**config.mk**
```make
export PLATFORM = ihp-sg13g2
export DESIGN_NAME = rc4_decrypt_core
export DESIGN_NICKNAME = d
export VERILOG_FILES = /design/src/rtl/rc4_decrypt_core.sv
export SDC_FILE = /design/constraint.sdc
export NUM_CORES = 1
export LEC_CHECK = 0
export ABC_CLOCK_PERIOD_IN_PS = 2500
export BUFFER_PORTS_ARGS = -buffer_cell sg13g2_buf_2
export CAP_MARGIN = 30
export CELL_PAD_IN_SITES_DETAIL_PLACEMENT = 0
export CELL_PAD_IN_SITES_GLOBAL_PLACEMENT = 1
export CORE_ASPECT_RATIO = 0.9
export CORE_MARGIN = 20
export CORE_UTILIZATION = 47
export DETAILED_ROUTE_END_ITERATION = 12
export HOLD_SLACK_MARGIN = 0.12
export PLACE_DENSITY_LB_ADDON = 0.05
export SLEW_MARGIN = 20
export SYNTH_ARGS = -nofsm -noshare
export SYNTH_HDL_FRONTEND = slang
export SYNTH_SLANG_ARGS = --single-unit
```
**constraint.sdc**
```tcl
create_clock -name clk -period 2.5 [get_ports clk]
set_clock_uncertainty 0.05 [all_clocks]
set_input_delay 0.375 -clock clk [delete_from_list [all_inputs] [get_ports clk]]
set_output_delay 0.375 -clock clk [all_outputs]
set_load 0.02 [all_outputs]
```
**src/rtl/rc4_decrypt_core.sv**
```systemverilog
// RC4 decryption engine: builds S in an external 256x8 RAM, runs the key
// schedule, then streams MSG_LEN ciphertext bytes through the keystream into
// a plaintext RAM. Optional lowercase/space check aborts on the first bad byte.
//
// state  | meaning
// IDLE   | waiting for start; results held
// INIT   | S[i] = i, one write per cycle
// KSA    | key schedule, 5 cycles per i
// PRGA   | keystream + XOR, 7 cycles per message byte
// FINISH | one-cycle done pulse, valid reflects the check outcome
module rc4_decrypt_core #(
  parameter int KEY_BYTES  = 3,
  parameter int MSG_LEN    = 32,
  parameter int CHECK_MODE = 1,
  localparam int AW = ($clog2(MSG_LEN) < 1) ? 1 : $clog2(MSG_LEN)
) (
  input  logic                   clk,
  input  logic                   reset_n,
  input  logic                   start,
  input  logic [8*KEY_BYTES-1:0] key,
  output logic                   busy,
  output logic                   done,
  output logic                   valid,
  output logic [7:0]             s_addr,
  output logic [7:0]             s_wdata,
  output logic                   s_we,
  input  logic [7:0]             s_rdata,
  output logic [AW-1:0]          e_addr,
  input  logic [7:0]             e_rdata,
  output logic [AW-1:0]          d_addr,
  output logic [7:0]             d_wdata,
  output logic                   d_we
);

  typedef enum logic [2:0] {IDLE, INIT, KSA, PRGA, FINISH} state_t;

  state_t                 state, state_next;
  logic [2:0]             phase;
  logic [7:0]             i, j, si, sj, ebyte;
  logic [AW-1:0]          k;
  logic [3:0]             kpos;
  logic [8*KEY_BYTES-1:0] key_reg;
  logic                   valid_r;
  logic [7:0]             kbyte, pbyte;
  logic                   bad, last_byte;

  // Key byte for the current KSA step (kpos counts down so byte 0 is the MSB),
  // the candidate plaintext byte, and the abort/last-byte conditions.
  always_comb begin
    kbyte     = 8'(key_reg >> {kpos, 3'b000});
    pbyte     = s_rdata ^ ebyte;
    bad       = (CHECK_MODE != 0) &&
                !(((pbyte >= 8'h61) && (pbyte <= 8'h7a)) || (pbyte == 8'h20));
    last_byte = (k == AW'(MSG_LEN - 1));
  end

  // State register.
  always_ff @(posedge clk or negedge reset_n) begin
    if (!reset_n) state <= IDLE;
    else          state <= state_next;
  end

  // Next state and memory-port control; all outputs idle to zero.
  always_comb begin
    state_next = state;
    busy       = 1'b0;
    done       = 1'b0;
    s_addr     = 8'd0;
    s_wdata    = 8'd0;
    s_we       = 1'b0;
    d_wdata    = 8'd0;
    d_we       = 1'b0;
    case (state)
      IDLE: if (start) state_next = INIT;
      INIT: begin
        busy    = 1'b1;
        s_we    = 1'b1;
        s_addr  = i;
        s_wdata = i;
        if (i == 8'hff) state_next = KSA;
      end
      KSA: begin
        busy = 1'b1;
        case (phase)
          3'd0: s_addr = i;
          3'd2: s_addr = j;
          3'd3: begin s_addr = i; s_wdata = s_rdata; s_we = 1'b1; end
          3'd4: begin
            s_addr  = j;
            s_wdata = si;
            s_we    = 1'b1;
            if (i == 8'hff) state_next = PRGA;
          end
          default: ;
        endcase
      end
      PRGA: begin
        busy = 1'b1;
        case (phase)
          3'd0: s_addr = i + 8'd1;
          3'd2: s_addr = j;
          3'd3: begin s_addr = i; s_wdata = s_rdata; s_we = 1'b1; end
          3'd4: begin s_addr = j; s_wdata = si; s_we = 1'b1; end
          3'd5: s_addr = si + sj;
          3'd6: begin
            d_we    = 1'b1;
            d_wdata = pbyte;
            if (last_byte || bad) state_next = FINISH;
          end
          default: ;
        endcase
      end
      FINISH: begin
        done       = 1'b1;
        state_next = IDLE;
      end
      default: state_next = IDLE;
    endcase
  end

  assign e_addr = k;
  assign d_addr = k;
  assign valid  = valid_r;

  // Datapath: indices, captured S values, key and result flag.
  always_ff @(posedge clk or negedge reset_n) begin
    if (!reset_n) begin
      phase   <= 3'd0;
      i       <= 8'd0;
      j       <= 8'd0;
      si      <= 8'd0;
      sj      <= 8'd0;
      ebyte   <= 8'd0;
      k       <= '0;
      kpos    <= 4'd0;
      key_reg <= '0;
      valid_r <= 1'b0;
    end else begin
      case (state)
        IDLE: if (start) begin
          key_reg <= key;
          valid_r <= 1'b0;
          phase   <= 3'd0;
          i       <= 8'd0;
          j       <= 8'd0;
          k       <= '0;
          kpos    <= 4'(KEY_BYTES - 1);
        end
        INIT: i <= i + 8'd1;
        KSA: begin
          phase <= phase + 3'd1;
          if (phase == 3'd1) begin
            si <= s_rdata;
            j  <= j + s_rdata + kbyte;
          end
          if (phase == 3'd4) begin
            phase <= 3'd0;
            i     <= i + 8'd1;
            kpos  <= (kpos == 4'd0) ? 4'(KEY_BYTES - 1) : kpos - 4'd1;
            if (i == 8'hff) j <= 8'd0;
          end
        end
        PRGA: begin
          phase <= phase + 3'd1;
          case (phase)
            3'd0: i <= i + 8'd1;
            3'd1: begin
              si    <= s_rdata;
              j     <= j + s_rdata;
              ebyte <= e_rdata;
            end
            3'd3: sj <= s_rdata;
            3'd6: begin
              phase <= 3'd0;
              if (last_byte || bad) valid_r <= !bad;
              else                  k <= k + 1'b1;
            end
            default: ;
          endcase
        end
        default: ;
      endcase
    end
  end

endmodule

```
==> metrics.yaml, run 1 <==
status: "finished with violations"
violations: "max-fanout violations"
drv_slew: 0
grt_pass1_vias: 5276
io_pins: 82
syn_nets: 741
leakage_nw: 658
hold_class: "in -> reg"
dieHeight_um: 180
clock_latency_ps: 300
finalCriticalPeriod_ps: 2360
worst_slew_pin_slew_ps: 358
clk_pin_slew_ps: 30
slew_headroom_pct: 85.7
fin_nets: 837
setup_violations: 0
critical_path_required_ps: 2080
yosys_warnings: 1
cts_hold_buf: 0
drt_iter0_drc: 245
grt_max_degree: 17
grt_pass1_wl_um: 35900
cts_made_buffers: 17
wl_per_cell_um: 29.4
initial_core_util_pct: 48.6
place_hpwl_um: 19000
power_density_mw_per_mm2: 612
cts_tree: "built"
netlist_instances: 698
swShare_pct: 34.1
rsz0062_at_grt: "no"
drc: 0
seq_power_share_pct: 38.4
htreeDepth: 4
arrival_ps: 1940
cts_sinks: 80
yosysSeqAreaShare_pct: 38.1
fanout_violations: 1
die_w_um: 196
cp_max_fo: 4
avgViaCountPerCell: 6.44
ys_ff_latch: 80
grt_remaining_overflow: 0
drv_cap: 0
largest_reg_flops: 24
syn2layout_area_growth_pct: 13.3
critPathLaunchType: "flip-flop"
worstSetupEndpointType: "output port"
core_area_sq_mm: 0.0212
antennaDiodeCount: 0
root_buffer: "buf_8"
gp_congestion: 0.534
fin_setup_tns_ps: 0
io_buffers: 81
die_area_sq_mm: 0.0354
p_comb_share_pct: 42.4
power_switching_w: 0.00243
wl_um: 23200
finalCritPeriodShare_pct: 94.4
taps: 0
vdd_drop_max_mv: 10.0
p_int_w: 0.00470
timing.fmax_mhz: 424
drive_gt1_share_pct: 14.3
pwr-share-clk_pct: 19.2
crit_type: "reg -> out"
syn_avg_cell_area_sq_um: 14.7
fin_util_pct: 55.1
synth.distinct_cells: 35
first_pass_iters: 4
grt_use_total_pct: 8.80
rows: 36
hold_viol: 0
syn_area_sq_mm: 0.0103
clockBufferDepth: 2
antenna_left: 0
via_count: 5098
antenna_found_initial: 0
## kinds of logic (layout without fill, tap and decap cells)
group | after synthesis | after routing | share of synthesized area, %
simple gates | 229 | 229 | 18.4
compound gates | 178 | 178 | 17.7
mux | 59 | 59 | 10.6
flops | 80 | 80 | 38.1
xor+xnor | 56 | 56 | 7.90
buf+inv | 96 | 190 | 7.25
## layer usage
| metal | vias up | global-route usage [%] | routed length, um |
|---|---|---|---|
| Metal5 | - | 0 | 0 |
| Metal4 | 0 | 0 | 496 |
| Metal3 | 104 | 15.0 | 11000 |
| Metal2 | 2333 | 20.8 | 11700 |
| Metal1 | 2661 | - | - |
## power by group through the flow
stage	Sequential, W	Combinational, W	Clock, W
finish	0.00274	0.00302	0.00137
detailed placement	0.00276	0.00297	0
global route	0.00280	0.00333	0.00144
CTS	0.00275	0.00298	0.00139
floorplan	0.00258	0.00246	0
global placement	0.00275	0.00292	0
## stage by stage
| step | power (W) | std cells | setup slack [ps] | area (sq um) | hold slack (ps) |
|---|---|---|---|---|---|
| floorplan | 0.00504 | 698 | 579 | 10300 | 225 |
| global placement | 0.00567 | 771 | 256 | 10900 | 227 |
| detailed placement | 0.00573 | 771 | 169 | 10900 | 229 |
| CTS | 0.00712 | 788 | 19.5 | 11600 | 176 |
| global route | 0.00757 | 792 | 3.78 | 11700 | 181 |
| finish | 0.00714 | 792 | 140 | 11700 | 198 |
## path summary, 6_finish.rpt
path                       startpoint           to  slack [ps]  cells past startpoint
max                             sj[0]    s_addr[7]         140                     11
max reg2reg                   kpos[0]         j[7]         300                     11
max in group asynchronous     reset_n        sj[1]        1510                      4
min                           key[17]  key_reg[17]         200                      3
min in group asynchronous     reset_n  key_reg[12]         210                      1
min reg2reg                     valid        valid         230                      2
## cell usage after synthesis, drive strengths merged
cell type,n,area share (%)
and3,3,0.37
nor2,81,5.7
and2,12,1.1
nor2b,12,1.1
nand3,16,1.4
xnor2,43,6.1
or4,2,0.28
nor3,13,1.1
nand2,57,4.0
a22oi,43,4.5
o21ai,74,6.5
nand3b,2,0.25
a21oi,34,3.1
mux4,1,0.37
or2,10,0.88
dfrbpq,80,38
nand4,4,0.42
nand2b,11,0.97
inv,33,1.8
a21o,12,1.5
xor2,13,1.8
nor4,4,0.53
and4,2,0.28
a221oi,15,2.1
buf,63,5.5
mux2,58,10
## cell usage in the layout (no fill, tap or decap), types with 12 or more instances in the layout
master	count
o21ai_1	74
nor3_1	13
buf_2	83
buf_16	16
mux2_1	56
xor2_1	13
nand2_1	57
nor2_1	79
a22oi_1	43
dfrbpq_1	77
xnor2_1	43
nand3_1	16
a221oi_1	15
inv_1	32
buf_1	57
a21o_1	12
a21oi_1	32
and2_1	12
## critical path, stage by stage, from the launching register on
cell      delay (ps)
dfrbpq_2         190
a21o_1           130
a221oi_1         220
o21ai_1          120
a21o_1           170
a21oi_2           90
nor2_2            50
o21ai_1           80
mux2_1           200
a221oi_1         150
o21ai_1          110
buf_2            130
## what timing repair did
action	CTS	global route
setup buffers	0	4
endpoints found under the setup margin	0	2
resized for setup	0	7
## cell type report
type,instances,area [sq um]
clock buffers,17,749
fillers,1212,9500
inverters,33,181
multi-input cells,522,5640
flip-flops and latches,80,3920
repair buffers,140,1170
Note: power is estimated with default switching activity, not from simulation.
==> run 2, diff against run 1 <==
--- a/config.mk
+++ b/config.mk
@@ -15,7 +15,7 @@
 export CORE_UTILIZATION = 47
 export DETAILED_ROUTE_END_ITERATION = 12
 export HOLD_SLACK_MARGIN = 0.12
-export PLACE_DENSITY_LB_ADDON = 0.05
+export PLACE_DENSITY_LB_ADDON = 0.1
 export SLEW_MARGIN = 20
 export SYNTH_ARGS = -nofsm -noshare
 export SYNTH_HDL_FRONTEND = slang
==> run 2 against run 1 <==
Compared with the run above:
- the flow still finishes with violations (max-fanout violations)
- cell count decreased by 0.88%
- hold slack got worse by 3.8 ps
- die area unchanged
- flip-flop and latch count unchanged
- critical path type unchanged
- largest cell class unchanged
- highest routed layer is now Metal5
==> metrics.yaml, run 2 (same netlist as run 1, synthesis figures left out) <==
die_w_um: 196  # unchanged
clk_pin_slew_ps: 30  # about the same
cts_hold_buf: 0  # unchanged
hold_class: "in -> reg"
use_metal4_pct: 0  # unchanged
grt_use_total_pct: 8.78  # -0.024 points
critPathLaunchType: "flip-flop"
core_area_sq_mm: 0.0212  # unchanged
dieHeight_um: 180  # unchanged
swShare_pct: 34.2  # +0.072 points
fanout_violations: 1  # unchanged
initial_core_util_pct: 48.6  # unchanged
grt_pass1_wl_um: 35900  # +0.22%
r2r-start: "kpos[0]"
crit_type: "reg -> out"
via_count: 5107  # +0.18%
grt_max_degree: 17  # unchanged
dpl_cell_area_sq_mm: 0.0108  # -0.28%
min_from: "key[17]"
cp_top_family: "compound AO/OA/AOI/OAI gates"
io_buffers: 81  # unchanged
fin_nets: 830  # -0.84%
worstSetupEndpointType: "output port"
clockBufferDepth: 2  # unchanged
fin_util_pct: 54.8  # -0.28 points
clock_latency_ps: 300  # about the same
crit_slowest_cell: "a221oi_1"
vdd_drop_max_mv: 22.3  # +120%
crit_path_max_incr_delay_ps: 230  # about the same
setup_violations: 0  # unchanged
grt-busiest-layer: "Metal2"
syn2layout_area_growth_pct: 12.7
taps: 0  # unchanged
timing.fmax_mhz: 425  # +0.42%
grt_pass1_vias: 5302  # +0.49%
leakage_nw: 665  # +1.1%
drv_cap: 0  # unchanged
hold_viol: 0  # unchanged
fillCellCount: 1189  # -1.9%
layout_commonest_cell: "buf_2"
rr_worst_depth: 12  # +1
timing.rr.end: "j[7]"
critical_path_required_ps: 2080  # about the same
gp_congestion: 0.531  # -0.64%
fin_cells: 785  # -0.88%
cp_cell_sequence: "a21o_1 > a221oi_1 > o21ai_1 > a21o_1 > a21oi_2 > nor2_2 > o21ai_1 > mux2_1 > a221oi_1 > o21ai_1 > buf_2"
cts_sinks: 80  # unchanged
status: "finished with violations"
hold_depth: 3  # unchanged
first_pass_iters: 4  # unchanged
drt_iter0_drc: 321  # +31%
avgViaCountPerCell: 6.51  # +1.1%
antennaDiodeCount: 0  # unchanged
power_switching_w: 0.00244  # about the same
die_area_sq_mm: 0.0354  # unchanged
violations: "max-fanout violations"
io_pins: 82  # unchanged
arrival_ps: 1930  # about the same
p_comb_share_pct: 42.2  # -0.2 points
final_cell_mix: "buf_2, nor2_1, dfrbpq_1"
place_hpwl_um: 18900  # -0.18%
cp_max_fo: 5  # +1
wl_um: 23300  # about the same
finalCriticalPeriod_ps: 2350  # -9.83 ps
antenna_found_initial: 0  # unchanged
metal2_usage_pct: 20.5  # -0.26 points
r2r_slack_ps: 280  # -20 ps
post-place-cells: 767  # -0.52%
metal3_usage_pct: 15.1  # +0.12 points
seq_power_share_pct: 38.6  # +0.2 points
crit_top_cell: "o21ai_1"
root_buffer: "buf_8"
slew_headroom_pct: 84.7  # -1.1 points
p_total_w: 0.00713  # -0.13%
pwr-share-clk_pct: 19.2  # about the same
htreeDepth: 4  # unchanged
min_to: "key_reg[17]"
cts_tree: "built"
drc: 0  # unchanged
finalCritPeriodShare_pct: 94.0  # -0.39 points
final_area_sq_mm: 0.0116  # -0.51%
wl_per_cell_um: 29.6  # +0.93%
worst_slew_pin_slew_ps: 385  # +27.0 ps
antenna_left: 0  # unchanged
grt_remaining_overflow: 0  # unchanged
rows: 36  # unchanged
p_int_w: 0.00469  # -0.24%
drive_gt1_share_pct: 13.9  # -0.38 points
cts_made_buffers: 17  # unchanged
largest_reg_flops: 24  # unchanged
power_density_mw_per_mm2: 614  # +0.39%
critPathBufInv: 1  # unchanged
drv_slew: 0  # unchanged
run 2: worst register-to-register path, delay by kind of cell, from the launching register on:
kind	cells	stage delay (ps)
muxes	1	210
buffers and inverters	2	340
and+or+nand+nor	3	410
DFF	1	250
AOI/OAI and AO/OA	6	840
run 2: repair_timing:
action                                  CTS  global route
resized for setup                         0             4
setup buffers                             0             1
endpoints found under the setup margin    0             2
run 2: how the worst max path moves through the flow:
stage / from / end / depth (start not counted)
floorplan: s_rdata[2] / j[7] / 11
CTS: si[0] / s_addr[7] / 11
global placement: s_rdata[1] / j[7] / 11
finish: sj[0] / s_addr[6] / 11
global route: sj[1] / s_addr[7] / 11
detailed placement: s_rdata[1] / j[7] / 12
run 2: power by group through the flow:
stage	clock network [W]	registers (W)	logic, W
after CTS	0.00140	0.00275	0.00298
final	0.00137	0.00275	0.00301
after global routing	0.00144	0.00281	0.00331
after global placement	0	0.00275	0.00291
after detailed placement	0	0.00276	0.00296
after floorplan	0	0.00258	0.00246
run 2: area by class of cell:
class / count / area (sq um) / share of cell area [%]
clock buffer: 17 / 749 / 6.46
inverter: 33 / 181 / 1.56
multi-input combinational: 522 / 5640 / 48.6
sequential: 80 / 3920 / 33.8
timing repair buffer: 133 / 1110 / 9.60
run 2: per-layer routing:
metal / wire (um) / vias to the layer above
Metal5: 28 / -
Metal4: 430 / 4
Metal3: 10900 / 103
Metal2: 11900 / 2358
Metal1: - / 2642
run 2: through the flow:
stage | setup WS [ps] | TNS, ps | hold slack, ps
global route | -5.53 | -5.53 | 180
CTS | 21.7 | 0 | 172
detailed placement | 199 | 0 | 253
global placement | 295 | 0 | 235
floorplan | 579 | 0 | 225
finish | 150 | 0 | 195
==> run 3, diff against run 2 <==
--- a/config.mk
+++ b/config.mk
@@ -6,17 +6,18 @@
 export NUM_CORES = 1
 export LEC_CHECK = 0
 export ABC_CLOCK_PERIOD_IN_PS = 2500
-export BUFFER_PORTS_ARGS = -buffer_cell sg13g2_buf_2
 export CAP_MARGIN = 30
 export CELL_PAD_IN_SITES_DETAIL_PLACEMENT = 0
 export CELL_PAD_IN_SITES_GLOBAL_PLACEMENT = 1
 export CORE_ASPECT_RATIO = 0.9
 export CORE_MARGIN = 20
-export CORE_UTILIZATION = 47
+export CORE_UTILIZATION = 50
 export DETAILED_ROUTE_END_ITERATION = 12
+export DONT_BUFFER_PORTS = 1
 export HOLD_SLACK_MARGIN = 0.12
 export PLACE_DENSITY_LB_ADDON = 0.1
 export SLEW_MARGIN = 20
 export SYNTH_ARGS = -nofsm -noshare
 export SYNTH_HDL_FRONTEND = slang
 export SYNTH_SLANG_ARGS = --single-unit
+export TNS_END_PERCENT = 50
==> run 3 against run 2 <==
Compared with the run above:
- the flow still finishes with violations (max-fanout violations)
- flip-flop and latch count stayed put
- critical path type unchanged
- die area down 4.7%
- hold slack got worse by 61 ps
- core utilization fell by 0.059 points
- first-iteration DRC count down 12%
- via count is 5.8% lower
- sequential power about the same
- clock-buffer cell count stayed put
==> metrics.yaml, run 3 (same netlist as run 1, synthesis figures left out) <==
grt_pass1_wl_um: 34100  # -5.1%
gp_congestion: 0.526  # -0.81%
slew_headroom_pct: 85.8  # +1.1 points
grt_remaining_overflow: 0  # unchanged
fanout_violations: 1  # unchanged
final_area_sq_mm: 0.0109  # -5.9%
cp_top_family: "compound AO/OA/AOI/OAI gates"
die_w_um: 191  # -2.4%
finalCritPeriodShare_pct: 96.0  # +2.0 points
syn2layout_area_growth_pct: 6.12
taps: 0  # unchanged
worstSetupEndpointType: "output port"
drv_cap: 0  # unchanged
violations: "max-fanout violations"
hold_class: "in -> async"
dpl_cell_area_sq_mm: 0.00998  # -7.9%
arrival_ps: 1980  # +50 ps
grt_max_degree: 81  # +64
core_area_sq_mm: 0.0199  # -5.8%
clockBufferDepth: 2  # unchanged
r2r-start: "kpos[0]"
clock_latency_ps: 300  # about the same
fin_setup_tns_ps: 0  # unchanged
place_hpwl_um: 17200  # -8.8%
via_count: 4811  # -5.8%
dieHeight_um: 176  # -2.4%
wl_um: 22200  # -4.7%
critical_path_required_ps: 2080  # about the same
worst_slew_pin_slew_ps: 356  # -28.8 ps
first_pass_iters: 4  # unchanged
htreeDepth: 4  # unchanged
antenna_found_initial: 0  # unchanged
wl_per_cell_um: 31.7  # +6.9%
power_density_mw_per_mm2: 646  # +5.1%
cts_made_buffers: 17  # unchanged
finalCriticalPeriod_ps: 2400  # +49.7 ps
rows: 35  # -2.8%
crit_top_cell: "o21ai_1"
final_cell_mix: "nor2_1, dfrbpq_1, o21ai_1"
root_buffer: "buf_8"
rsz0062_at_grt: "no"
cts_tree: "built"
antenna_left: 0  # unchanged
status: "finished with violations"
crit_path_max_incr_delay_ps: 220  # about the same
worstSetupStartpoint: "sj[0]"
drive_gt1_share_pct: 3.57  # -10 points
io_buffers: 0  # -100%
clk_pin_slew_ps: 30  # about the same
initial_core_util_pct: 51.6  # +3.0 points
largest_reg_flops: 24  # unchanged
leakage_nw: 626  # -5.8%
p_total_w: 0.00705  # -1.1%
critPathBufInv: 1  # unchanged
io_pins: 82  # unchanged
hold_viol: 0  # unchanged
die_area_sq_mm: 0.0337  # -4.7%
setup_violations: 0  # unchanged
vdd_drop_max_mv: 6.21  # -72%
drt_iter0_drc: 283  # -12%
drc: 0  # unchanged
antennaDiodeCount: 0  # unchanged
drv_slew: 0  # unchanged
crit_slowest_cell: "dfrbpq_1"
avgViaCountPerCell: 6.87  # +5.6%
grt_pass1_vias: 5047  # -4.8%
grt_use_total_pct: 8.90  # +0.12 points
timing.fmax_mhz: 417  # -2.1%
crit_type: "reg -> out"
cp_max_fo: 5  # unchanged
fin_nets: 745  # -10%
cp_cell_sequence: "a21o_1 > a221oi_1 > buf_2 > o21ai_1 > a21o_1 > a21oi_1 > nor2_2 > o21ai_1 > mux2_1 > a221oi_1 > o21ai_1"
critPathLaunchType: "flip-flop"
cts_sinks: 80  # unchanged
[run 3: cell types whose count changed in the layout (fill, tap and decap cells not counted)]
cell | previous run | this run
a21oi_1 | 32 | 33
a21oi_2 | 2 | 1
buf_1 | 51 | 37
buf_2 | 82 | 1
dfrbpq_1 | 78 | 80
dfrbpq_2 | 2 | 0
dlygate4sd3_1 | 0 | 10
[run 3: power breakdown]
group          switching, W  internal [W]  total, W
sequential         0.000300       0.00243   0.00273
combinational       0.00169       0.00125   0.00294
clock              0.000417      0.000956   0.00137
[run 3: final timing paths]
| kind | slack, ps | endpoint | depth (start not counted) |
|---|---|---|---|
| worst max register to register | 330 | j[7] | 10 |
| worst min-delay path | 130 | key_reg[15] | 0 |
| worst min register to register | 260 | i[0] | 2 |
| worst max-delay path | 100 | s_addr[6] | 11 |
| max in group asynchronous | 1860 | key_reg[14] | 1 |
| min in group clk | 140 | sj[3] | 2 |
[run 3: through the flow]
| stage | utilization (%) | hold WS, ps | std cells | setup WS, ps |
|---|---|---|---|---|
| floorplan | - | 225 | 698 | 579 |
| global placement | 50.1 | 245 | 670 | 416 |
| detailed placement | 50.1 | 249 | 670 | 362 |
| CTS | 54.4 | 122 | 694 | 60.5 |
| global route | 54.8 | 118 | 700 | 6.43 |
| finish | 54.8 | 134 | 700 | 99.8 |
[run 3: timing repair]
item,4_1_cts,5_1_grt
setup buffers,0,3
hold buffers,7,3
endpoints found under the hold margin,7,4
gates resized for setup,0,1
endpoints found under the setup margin,0,2
[run 3: final cells by class]
| cell class | instances | area, sq um |
|---|---|---|
| repair buffers | 48 | 441 |
| inverters | 33 | 181 |
| clock buffers | 17 | 749 |
| flip-flops and latches | 80 | 3920 |
| multi-input cells | 522 | 5630 |
| fillers | 1117 | 9020 |
[run 3: routing by layer]
layer / track usage, % / wire, um / vias up
Metal5: 0 / 16 / -
Metal1: - / - / 2474
Metal4: 0 / 547 / 2
Metal3: 15.8 / 10700 / 89
Metal2: 20.2 / 10900 / 2246
